[config.mk]
export PLATFORM = asap7
export DESIGN_NAME = fib_timer_bank
export DESIGN_NICKNAME = d
export VERILOG_FILES = /design/src/rtl/fib_timer_bank.sv
export SDC_FILE = /design/constraint.sdc
export NUM_CORES = 1
export LEC_CHECK = 0
export BUFFER_PORTS_ARGS = -buffer_cell BUFx4_ASAP7_75t_R
export CAP_MARGIN = 20
export CORE_UTILIZATION = 30
export CORNER = TC
export DETAILED_ROUTE_END_ITERATION = 8
export HOLD_SLACK_MARGIN = 15.0
export PLACE_DENSITY = 0.45
export SLEW_MARGIN = 20
export SYNTH_ARGS = -nofsm -noshare
export SYNTH_HDL_FRONTEND = slang
export SYNTH_SLANG_ARGS = --single-unit
export TNS_END_PERCENT = 20
[constraint.sdc]
# times in ps, capacitances in fF
create_clock -name clock_in -period 370 [get_ports clock_in]
set_input_delay 55.5 -clock clock_in [delete_from_list [all_inputs] [get_ports clock_in]]
set_output_delay 55.5 -clock clock_in [all_outputs]
set_load 2 [all_outputs]
[src/rtl/fib_timer_bank.sv]
// Three independent one-shot countdown timers that pace the Fibonacci LED sequencer.
// A start request loads TN_TICKS-1; expiry returns a single-cycle registered interrupt pulse.
module fib_timer_bank #(
    parameter int COUNT_WIDTH = 24,
    parameter int T0_TICKS    = 12000000,
    parameter int T1_TICKS    = 6000000,
    parameter int T2_TICKS    = 3000000
) (
    input  logic       clock_in,
    input  logic       reset_in,
    input  logic       t0_start_in,
    input  logic       t1_start_in,
    input  logic       t2_start_in,
    output logic       t0_int_out,
    output logic       t1_int_out,
    output logic       t2_int_out,
    output logic [2:0] busy_out
);

    typedef enum logic {IDLE = 1'b0, RUN = 1'b1} state_t;

    localparam longint MAX_TICKS = longint'(1) << COUNT_WIDTH;

    logic [2:0] start_vec;
    logic [2:0] int_vec;
    logic [2:0] busy_vec;

    assign start_vec = {t2_start_in, t1_start_in, t0_start_in};

    generate
        for (genvar gi = 0; gi < 3; gi++) begin : g_chan
            localparam int TICKS = (gi == 0) ? T0_TICKS :
                                   (gi == 1) ? T1_TICKS : T2_TICKS;

            if (TICKS < 1 || longint'(TICKS) > MAX_TICKS) begin : g_bad_ticks
                $error("fib_timer_bank: channel tick count out of range");
            end

            localparam logic [COUNT_WIDTH-1:0] LOAD_VALUE = COUNT_WIDTH'(TICKS - 1);

            state_t                 state_reg, state_next;
            logic [COUNT_WIDTH-1:0] count_reg, count_next;
            logic                   int_reg, int_next;

            // Reset wins over everything, including an expiry on the same edge.
            always_ff @(posedge clock_in) begin
                if (!reset_in) begin
                    state_reg <= IDLE;
                    count_reg <= '0;
                    int_reg   <= 1'b0;
                end else begin
                    state_reg <= state_next;
                    count_reg <= count_next;
                    int_reg   <= int_next;
                end
            end

            always_comb begin
                state_next = state_reg;
                case (state_reg)
                    IDLE:    if (start_vec[gi])          state_next = RUN;
                    RUN:     if (count_reg == '0)        state_next = IDLE;
                    default:                             state_next = IDLE;
                endcase
            end

            // Start is ignored while running: no retrigger, no extension.
            always_comb begin
                count_next = count_reg;
                int_next   = 1'b0;
                case (state_reg)
                    IDLE: begin
                        if (start_vec[gi]) count_next = LOAD_VALUE;
                    end
                    RUN: begin
                        if (count_reg != '0) count_next = count_reg - COUNT_WIDTH'(1);
                        else                 int_next   = 1'b1;
                    end
                    default: count_next = '0;
                endcase
            end

            assign int_vec[gi]  = int_reg;
            assign busy_vec[gi] = (state_reg == RUN);
        end
    endgenerate

    assign t0_int_out = int_vec[0];
    assign t1_int_out = int_vec[1];
    assign t2_int_out = int_vec[2];
    assign busy_out   = busy_vec;

endmodule

==> results of run 1 <==
[cell type report]
cell class	instances	area [µm²]	share of cell area
multi-input combinational	377	40.08	0.5439
sequential	78	22.74	0.3087
clock inverter	1	0.07290	0.0009893
clock buffer	13	1.968	0.02671
timing repair buffer	33	3.033	0.04116
inverter	59	2.581	0.03502
tap	110	3.208	0.04353
[worst max-delay path by stage]
stage,from,to,cells after the start
CTS,g_chan[1].count_reg[17],g_chan[1].count_reg[4],5
finish,g_chan[1].count_reg[17],g_chan[1].count_reg[4],5
global placement,g_chan[0].count_reg[11],g_chan[0].count_reg[19],5
floorplan,g_chan[0].count_reg[14],g_chan[0].count_reg[21],6
detailed placement,g_chan[0].count_reg[11],g_chan[0].count_reg[21],5
global route,g_chan[0].count_reg[11],g_chan[0].count_reg[21],5
[synth_stat cells (all sizes together)]
library cell,count
OR4,7
AND5,14
AND3,59
NAND2,33
OA211,39
OR5,2
AO221,1
AOI221,1
XNOR2,4
INV,59
BUF,37
AND4,35
AO31,1
OA21,25
AO32,5
OA31,3
AOI211,14
OAI21,8
NOR2,8
AO21,36
AO22,5
AOI21,21
DFFHQN,78
AND2,26
OR2,5
OR3,17
NAND3,6
NOR3,2
[through the flow]
stage	instances	total power, µW	utilization
2_1_floorplan	551	437.8	-
3_3_place_gp	657	456.6	0.3202
3_5_place_dp	657	457.7	0.3202
4_1_cts	671	648.4	0.3294
5_1_grt	671	665.6	0.3294
6_report	671	644.1	0.3294
[routing by layer]
metal	vias up	share of wire	GRT usage
M7	-	0	0
M5	0	0.012	0.01253
M4	14	0.055	0.01514
M3	169	0.48	0.1130
M2	2772	0.45	0.1484
M1	2022	-	-
M6	0	0	0
[power groups by stage]
stage / Clock, µW / Sequential [µW] / Combinational [µW]
4_1_cts: 200 / 291 / 157
3_3_place_gp: 0 / 301 / 156
2_1_floorplan: 0 / 298 / 140
5_1_grt: 208 / 292 / 165
6_report: 197 / 291 / 157
3_5_place_dp: 0 / 301 / 157
[kinds of logic after synthesis]
kind of cell    after synthesis  share of synthesized area
xor+xnor                      4                   0.009364
buf+inv                      96                    0.08300
flops                        78                     0.3320
compound gates              159                     0.2709
simple gates                214                     0.3047
==> run metrics, run 1 <==
num ports=11; crit path kind=reg2reg; clock root buffer=BUFx4; worst hold endpoint=g_chan[2].count_reg[14]; vias in the first global route=4612; Power per Cell Area=8741 mW/mm²; Slew Limit Fails=0; R2R cell count=5; die height=17.11 µm; cts hold-fix bufs=0; final instance area=73.69 µm²; CP required=429 ps; Core ar.=223.7 µm²; number of fillers in the final layout=1066; Largest register FFs=72; Flop pwr share=0.452; commonest non-fill, non-tap cell in the layout=DFFHQNx1; WHS=24.32 ps; Leak Pwr=0.05963 µW; Worst path top cell family by delay=simple AND/OR/NAND/NOR gates; DRC=0; Worst-Skew Late Latency=66 ps; most used cell, CP=OA211x2; final hold violations=0; reg2reg start=g_chan[1].count_reg[17]; # Post-CTS Setup Buffers=0; CTS tree=built; Yosys top cell area share=0.3320; routability-driven placement congestion ratio=0.5530; Post-Syn Area per Cell=0.1243 µm²; I/O Buffers=10; Post-CTS Resized=0; die width=17.11 µm; FF-to-FF End=g_chan[1].count_reg[4]; M2 wire length=646 µm; Cell Chain, Critical Path=AND5x1 > NAND2x1 > OR5x2 > OA211x2 > OA211x2; Worst-Margin Slew=136.6 ps; Final setup viols=0; Comb pwr share=0.243; leading area contributor after synthesis=DFFHQNx1; FP Rows=55; CP peak stage delay=87 ps; Hold Crit Depth=2; Die ar.=292.8 µm²; result of the run=completed; Buf/Inv on CP=0; worst setup margin=37.57 ps; share of layout cells above drive strength 1=0.2745; sequential-to-total area share from yosys stat=0.3320; largest net degree at the start of global routing=58; HP Start=reset_in; Yosys reg bits=78; setup_tns=0 ps; M3 WL=686 µm; Max-Cap Viols=0; layout net count=563; setup slack, reg-to-reg=38 ps; DP Wirelength=964.7 µm; Mapped Cells=551; GRT Total Usage=0.05930; Netlist Area Pre-Place=68.51 µm²; Final Cycle Share=0.8985; via count=4977; DP Area=71.65 µm²; Worst-path clk slew=26 ps; Iter 0 DRT Violations=79; pre-CTS setup slack=35.95 ps; WP data arrival=392 ps; hold crit path type=in2reg; Peak VDD IR=1.999 mV; final WL=1429 µm; DR pass1 iterations=4; initial core utilization=0.3062; first-pass GRT wire length=2293 µm; most frequent cells in the layout=DFFHQNx1 (78), INVx1 (59), AND3x1 (58); Warnings, synthesis=1; GR Overflow Total=0; Sw Ratio=0.3041; Area growth syn-to-layout=7.555%; Sw Pwr=195.9 µW; routed wl M4=78 µm; clock sink count=78; clock tree buffer depth=2; Clock power frac=0.305; Fin Clk Skew=5.758 ps; H-tree Lvls=3; CP max stage cell=OR5x2; Crit. End Element=flip-flop; crit path max fanout=18; max_slew headroom=0.5731; Post-DRT Antenna Nets=0; post-layout minimum cycle time=332.4 ps; RSZ-0062 raised after global routing=false; Unique masters post-synth=36; drt via density=7.417; Synth area leaders=DFFHQNx1 (33%), AND3x1 (7.4%), OA211x2 (6.6%); f_max=3.008 GHz; CP Launch Type=flip-flop; n_diodes=0; routed len/inst=2.130 µm; total CTS buffers=9; Internal=448.1 µW; syn nets=556
Note: power is estimated with default switching activity, not from simulation.
==> run 2, diff against run 1 <==
--- a/config.mk
+++ b/config.mk
@@ -9,10 +9,11 @@
 export CAP_MARGIN = 20
 export CORE_UTILIZATION = 30
 export CORNER = TC
+export CTS_CLUSTER_DIAMETER = 50
 export DETAILED_ROUTE_END_ITERATION = 8
 export HOLD_SLACK_MARGIN = 15.0
 export PLACE_DENSITY = 0.45
-export SLEW_MARGIN = 20
+export RECOVER_POWER = 100
 export SYNTH_ARGS = -nofsm -noshare
 export SYNTH_HDL_FRONTEND = slang
 export SYNTH_SLANG_ARGS = --single-unit
==> run 2 against run 1 <==
First-iteration DRC count did not move. Register-to-register slack gained 2 ps. Final cell count unchanged. Critical endpoint is now g_chan[1].count_reg[3]. Largest power group unchanged.
==> run metrics, run 2 (synthesis gave the netlist of run 1 again) <==
result of the run=completed (unchanged); DR pass1 iterations=4 (unchanged); Worst-Margin Slew=136.2 ps (was 136.6 ps); WP data arrival=390 ps (was 392 ps); f_max=3.025 GHz (was 3.008 GHz); clock tree buffer depth=2 (unchanged); Post-CTS Resized=0 (unchanged); Fin Clk Skew=5.431 ps (was 5.758 ps); post-layout minimum cycle time=330.5 ps (was 332.4 ps); Crit. End Element=flip-flop (unchanged); Power per Cell Area=8740 mW/mm² (was 8741 mW/mm²); RSZ-0062 raised after global routing=false (unchanged); final WL=1424 µm (was 1429 µm); Max-Cap Viols=0 (unchanged); Sw Ratio=0.3041 (about the same); Clock power frac=0.306 (was 0.305); Flop pwr share=0.453 (was 0.452); clock sink count=78 (unchanged); cts hold-fix bufs=0 (unchanged); n_diodes=0 (unchanged); hold crit path type=in2reg (unchanged); GRT Total Usage=0.05930 (unchanged); final hold violations=0 (unchanged); num ports=11 (unchanged); CP peak stage delay=87 ps (about the same); GR Overflow Total=0 (unchanged); # Post-CTS Setup Buffers=0 (unchanged); Buf/Inv on CP=0 (unchanged); crit path max fanout=18 (unchanged); Comb pwr share=0.242 (was 0.243); routability-driven placement congestion ratio=0.5530 (unchanged); drt via density=7.402 (was 7.417); Peak VDD IR=1.999 mV (about the same); CP max stage cell=OR5x2 (unchanged); Worst-Skew Late Latency=66 ps (about the same); Slew Limit Fails=0 (unchanged); via count=4967 (was 4977); final instance area=73.53 µm² (was 73.69 µm²); die width=17.11 µm (unchanged); most used cell, CP=OA211x2 (unchanged); Worst-path clk slew=26 ps (about the same); CTS tree=built (unchanged); Final setup viols=0 (unchanged); Post-DRT Antenna Nets=0 (unchanged); Final Cycle Share=0.8934 (was 0.8985); Core ar.=223.7 µm² (unchanged); CP Launch Type=flip-flop (unchanged); routed len/inst=2.122 µm (was 2.130 µm); Area growth syn-to-layout=7.321% (was 7.555%); I/O Buffers=10 (unchanged); most frequent cells in the layout=DFFHQNx1 (78), INVx1 (59), AND3x1 (58) (unchanged); layout net count=563 (unchanged); max_slew headroom=0.5743 (was 0.5731); DRC=0 (unchanged); commonest non-fill, non-tap cell in the layout=DFFHQNx1 (unchanged); share of layout cells above drive strength 1=0.2745 (unchanged); WHS=24.59 ps (was 24.32 ps); CP required=429 ps (about the same); DP Area=71.65 µm² (unchanged); H-tree Lvls=3 (unchanged); die height=17.11 µm (unchanged); setup_tns=0 ps (unchanged); total CTS buffers=9 (unchanged); Worst path top cell family by delay=simple AND/OR/NAND/NOR gates (unchanged); largest net degree at the start of global routing=58 (unchanged); Largest register FFs=72 (unchanged); Leak Pwr=0.05921 µW (was 0.05963 µW); clock root buffer=BUFx4 (unchanged); Cell Chain, Critical Path=AND5x1 > NAND2x1 > OR5x2 > OA211x2 > OA211x2 (unchanged); Internal=447.1 µW (was 448.1 µW); crit path kind=reg2reg (unchanged); vias in the first global route=4612 (unchanged); Iter 0 DRT Violations=79 (unchanged); first-pass GRT wire length=2293 µm (unchanged); Sw Pwr=195.4 µW (was 195.9 µW); DP Wirelength=964.7 µm (unchanged); Die ar.=292.8 µm² (unchanged); number of fillers in the final layout=1074 (was 1066); FP Rows=55 (unchanged); initial core utilization=0.3062 (unchanged)
[run 2: changes by cell type in the layout (fill, tap and decap cells not counted)]
cell,previous run,this run
BUFx2,0,7
BUFx3,23,16
AND2x2,25,26
AND2x4,1,0
[run 2: metal layers]
layer / GRT usage / wire (µm) / vias up / share of wire
M7: 0 / 0 / - / 0
M1: - / - / 2022 / -
M2: 0.1484 / 645 / 2765 / 0.45
M4: 0.01514 / 73 / 18 / 0.051
M3: 0.1130 / 686 / 162 / 0.48
M5: 0.01253 / 19 / 0 / 0.013
M6: 0 / 0 / 0 / 0
[run 2: power by group through the flow]
stage                     Combinational (µW)  Clock, µW  Sequential (µW)
after floorplan                          140          0              298
after global placement                   156          0              301
after detailed placement                 157          0              301
after CTS                                157        200              291
after global routing                     164        208              292
final                                    155        196              291
[run 2: final cells by class]
type                    instances  area, µm²  area share
multi-input cells             377      40.02      0.5443
flip-flops and latches         78      22.74      0.3093
well taps                     110      3.208     0.04362
repair buffers                 33      2.931     0.03986
inverters                      59      2.581     0.03510
clock buffers                  13      1.968     0.02677
clock inverters                 1    0.07290   0.0009915
[run 2: metrics by stage]
step                  util  instances  power [µW]  worst slack (ps)
floorplan                -        551       437.8             70.54
global placement    0.3202        657       456.6             42.05
detailed placement  0.3202        657       457.7             35.95
CTS                 0.3294        671       648.4             37.66
global route        0.3286        671       664.4             27.31
finish              0.3286        671       642.6             39.45
[run 2: final timing paths]
path                                start                       to  slack (ps)  cells after the start
setup / recovery  g_chan[1].count_reg[17]   g_chan[1].count_reg[3]          39                      5
hold / removal                   reset_in  g_chan[2].count_reg[14]          25                      2
setup reg to reg  g_chan[1].count_reg[17]   g_chan[1].count_reg[3]          39                      5
hold reg to reg   g_chan[2].count_reg[23]  g_chan[2].count_reg[23]          61                      2
[run 2: worst register-to-register path: stages (launching register included)]
cell and delay [ps]:
DFFHQNx1 72, AND5x1 64, NAND2x1 15, OR5x2 87
OA211x2 57, OA211x2 32
==> run 3, diff against run 2 <==
--- a/config.mk
+++ b/config.mk
@@ -5,14 +5,15 @@
 export SDC_FILE = /design/constraint.sdc
 export NUM_CORES = 1
 export LEC_CHECK = 0
+export ABC_AREA = 1
 export BUFFER_PORTS_ARGS = -buffer_cell BUFx4_ASAP7_75t_R
 export CAP_MARGIN = 20
-export CORE_UTILIZATION = 30
+export CORE_UTILIZATION = 63
 export CORNER = TC
 export CTS_CLUSTER_DIAMETER = 50
 export DETAILED_ROUTE_END_ITERATION = 8
 export HOLD_SLACK_MARGIN = 15.0
-export PLACE_DENSITY = 0.45
+export PLACE_DENSITY = 0.8
 export RECOVER_POWER = 100
 export SYNTH_ARGS = -nofsm -noshare
 export SYNTH_HDL_FRONTEND = slang
==> run 3 against run 2 <==
Clock power is 13% lower. Count of clock-buffer cells in the layout unchanged. Highest routed layer unchanged. Sequential power increased by 7.2%. Wire length shrank 12%. Synthesized area is 12% higher. Flip-flop and latch count stayed put. Global-route usage up 3.7 points. Largest power group unchanged. Sequential share of layout area is 2.6 points lower. Die area decreased by 42%. Synthesized cell count grew 13%. First-iteration DRC count shrank 16%. Non-clock buffer count shrank 15.
==> run metrics, run 3 <==
via count=4926 (was 4967); commonest non-fill, non-tap cell in the layout=NAND2x1 (was DFFHQNx1); num ports=11 (unchanged); clock root buffer=BUFx4 (unchanged); Worst-path clk slew=25 ps (was 26 ps); CTS tree=built (unchanged); crit path kind=reg2reg (unchanged); M2 wire length=504 µm (was 645 µm); Fin Clk Skew=4.486 ps (was 5.431 ps); M3 WL=659 µm (was 686 µm); n_diodes=0 (unchanged); cts hold-fix bufs=0 (unchanged); Area growth syn-to-layout=4.150% (was 7.321%); CP required=420 ps (was 429 ps); Power per Cell Area=9063 mW/mm² (was 8740 mW/mm²); FF-to-FF End=g_chan[1].count_reg[18] (was g_chan[1].count_reg[3]); initial core utilization=0.6468 (was 0.3062); Unique masters post-synth=30 (was 36); leading area contributor after synthesis=DFFHQNx1 (unchanged); R2R cell count=9 (was 5); Post-Syn Area per Cell=0.1237 µm² (was 0.1243 µm²); drt via density=6.938 (was 7.402); crit path max fanout=7 (was 18); Netlist Area Pre-Place=76.95 µm² (was 68.51 µm²); f_max=2.901 GHz (was 3.025 GHz); RSZ-0062 raised after global routing=false (unchanged); routed wl M4=72 µm (was 73 µm); GR Overflow Total=0 (unchanged); WHS=44.90 ps (was 24.59 ps); DP Wirelength=925.1 µm (was 964.7 µm); Final Cycle Share=0.9316 (was 0.8934); DR pass1 iterations=2 (was 4); sequential-to-total area share from yosys stat=0.2956 (was 0.3320); result of the run=completed (unchanged); Largest register FFs=72 (unchanged); most frequent cells in the layout=NAND2x1 (105), DFFHQNx1 (78), NOR2x1 (74) (was DFFHQNx1 (78), INVx1 (59), AND3x1 (58)); Post-DRT Antenna Nets=0 (unchanged); # Post-CTS Setup Buffers=0 (unchanged); Warnings, synthesis=1 (unchanged); WP data arrival=395 ps (was 390 ps); Clock power frac=0.235 (was 0.306); Die ar.=170.4 µm² (was 292.8 µm²); largest net degree at the start of global routing=44 (was 58); Crit. End Element=flip-flop (unchanged); Core ar.=119.0 µm² (was 223.7 µm²); DRC=0 (unchanged); first-pass GRT wire length=2155 µm (was 2293 µm); Worst-Margin Slew=108.2 ps (was 136.2 ps); reg2reg start=g_chan[1].count_reg[0] (was g_chan[1].count_reg[17]); routed len/inst=1.761 µm (was 2.122 µm); Yosys top cell area share=0.2956 (was 0.3320); Mapped Cells=622 (was 551); max_slew headroom=0.6619 (was 0.5743); Sw Ratio=0.3655 (was 0.3041); Yosys reg bits=78 (unchanged); number of fillers in the final layout=671 (was 1074); syn nets=627 (was 556); Post-CTS Resized=0 (unchanged); GRT Total Usage=0.09674 (was 0.05930); share of layout cells above drive strength 1=0.1873 (was 0.2745); post-layout minimum cycle time=344.7 ps (was 330.5 ps); setup slack, reg-to-reg=25 ps (was 39 ps); Iter 0 DRT Violations=66 (was 79); dominant synthesized flop cell=DFFHQNx1 (unchanged); CP Launch Type=flip-flop (unchanged); worst hold endpoint=g_chan[1].count_reg[7] (was g_chan[2].count_reg[14]); I/O Buffers=10 (unchanged); Commonest cells post-synth=NAND2x1 (102), DFFHQNx1 (78), NOR2x1 (72) (was DFFHQNx1 (78), INVx1 (59), AND3x1 (58)); most frequent cell after synthesis=NAND2x1 (was DFFHQNx1); die height=13.05 µm (was 17.11 µm); clock tree buffer depth=2 (unchanged); Worst-Skew Late Latency=65 ps (was 66 ps); setup_tns=0 ps (unchanged); Synth area leaders=DFFHQNx1 (30%), NAND2x1 (12%), AOI21x1 (9.1%) (was DFFHQNx1 (33%), AND3x1 (7.4%), OA211x2 (6.6%)); vias in the first global route=4808 (was 4612); fraction of registers with async set/reset=0 (unchanged); Max-Cap Viols=0 (unchanged); Peak VDD IR=7.255 mV (was 1.999 mV); Slew Limit Fails=0 (unchanged); HP Start=t1_start_in (was reset_in); Comb pwr share=0.335 (was 0.242); Internal=460.8 µW (was 447.1 µW); FP Rows=40 (was 55); total CTS buffers=9 (unchanged); routability-driven placement congestion ratio=0.5382 (was 0.5530); final hold violations=0 (unchanged); final WL=1250 µm (was 1424 µm); Flop pwr share=0.430 (was 0.453); hold crit path type=in2reg (unchanged); die width=13.05 µm (was 17.11 µm); Hold Crit Depth=4 (was 2); layout net count=631 (was 563); Sw Pwr=265.4 µW (was 195.4 µW); Leak Pwr=0.06052 µW (was 0.05921 µW); Final setup viols=0 (unchanged); H-tree Lvls=3 (unchanged); clock sink count=78 (unchanged)
-- run 3: changes by cell type in the layout (fill, tap and decap cells not counted), sizes merged, moves of 13 or more --
cell,previous run,this run
AND3,59,19
AND4,35,7
AND5,14,1
AOI21,21,60
AOI211,14,0
BUF,46,31
NAND2,33,111
NOR2,8,79
OA21,25,9
OA211,39,2
OAI21,8,41
XOR2,0,26
-- run 3: worst max path at each step --
stage	from	endpoint	slack (ps)	depth (start not counted)
5_1_grt	g_chan[1].count_reg[0]	g_chan[1].count_reg[14]	9	9
3_5_place_dp	g_chan[0].count_reg[0]	g_chan[0].count_reg[1]	32	9
4_1_cts	g_chan[0].count_reg[0]	g_chan[0].count_reg[1]	31	9
3_3_place_gp	g_chan[0].count_reg[0]	g_chan[0].count_reg[1]	40	9
6_report	g_chan[1].count_reg[0]	g_chan[1].count_reg[18]	25	9
2_1_floorplan	g_chan[2].count_reg[10]	g_chan[2].count_reg[10]	71	9
-- run 3: cell type report --
class / count / area, µm² / share of cell area
repair buffers: 18 / 1.793 / 0.02238
clock buffers: 13 / 1.604 / 0.02001
well taps: 80 / 2.333 / 0.02911
flip-flops and latches: 78 / 22.74 / 0.2838
clock inverters: 2 / 0.1458 / 0.001819
inverters: 59 / 2.624 / 0.03275
multi-input cells: 460 / 48.90 / 0.6102
-- run 3: critical path, stage by stage (launching register included) --
cell,delay (ps)
DFFHQNx1,72
NAND2x1,45
NOR2x1,30
NAND2x1,28
NOR2x1,35
NAND2x1,26
OAI21x1,34
INVx3,30
NAND2x1,14
AOI21x1,12
-- run 3: kinds of logic (layout without fill, tap and decap cells) --
group | Yosys count | after routing | synth area share
and+or+nand+nor | 275 | 275 | 0.3490
AOI/OAI and AO/OA | 152 | 152 | 0.2215
buffers and inverters | 84 | 92 | 0.06518
DFF | 78 | 78 | 0.2956
xor gates and xnor gates | 33 | 33 | 0.06878
-- run 3: power by group through the flow --
stage	sequential, µW	combinational (µW)	clock (µW)
3_5_place_dp	323	246	0
3_3_place_gp	323	242	0
2_1_floorplan	316	234	0
6_report	312	243	171
5_1_grt	315	255	180
4_1_cts	313	246	172
-- run 3: through the flow --
stage | worst slack [ps] | instance area, µm² | util | instances | power (µW)
after floorplan | 70.70 | 76.95 | - | 622 | 550.3
after global placement | 39.87 | 78.80 | 0.6624 | 695 | 564.8
after detailed placement | 32.04 | 78.80 | 0.6624 | 695 | 569.1
after CTS | 31.49 | 80.55 | 0.6771 | 710 | 731.2
after global routing | 9.257 | 80.15 | 0.6737 | 710 | 749.4
final | 25.31 | 80.15 | 0.6737 | 710 | 726.3
-- run 3: routing by layer --
| metal | vias to the layer above | share of wire | GRT usage |
|---|---|---|---|
| M1 | 2022 | - | - |
| M2 | 2746 | 0.40 | 0.2168 |
| M3 | 139 | 0.53 | 0.2060 |
| M4 | 19 | 0.058 | 0.02929 |
| M5 | 0 | 0.011 | 0.01574 |
| M6 | 0 | 0 | 0 |
| M7 | - | 0 | 0 |
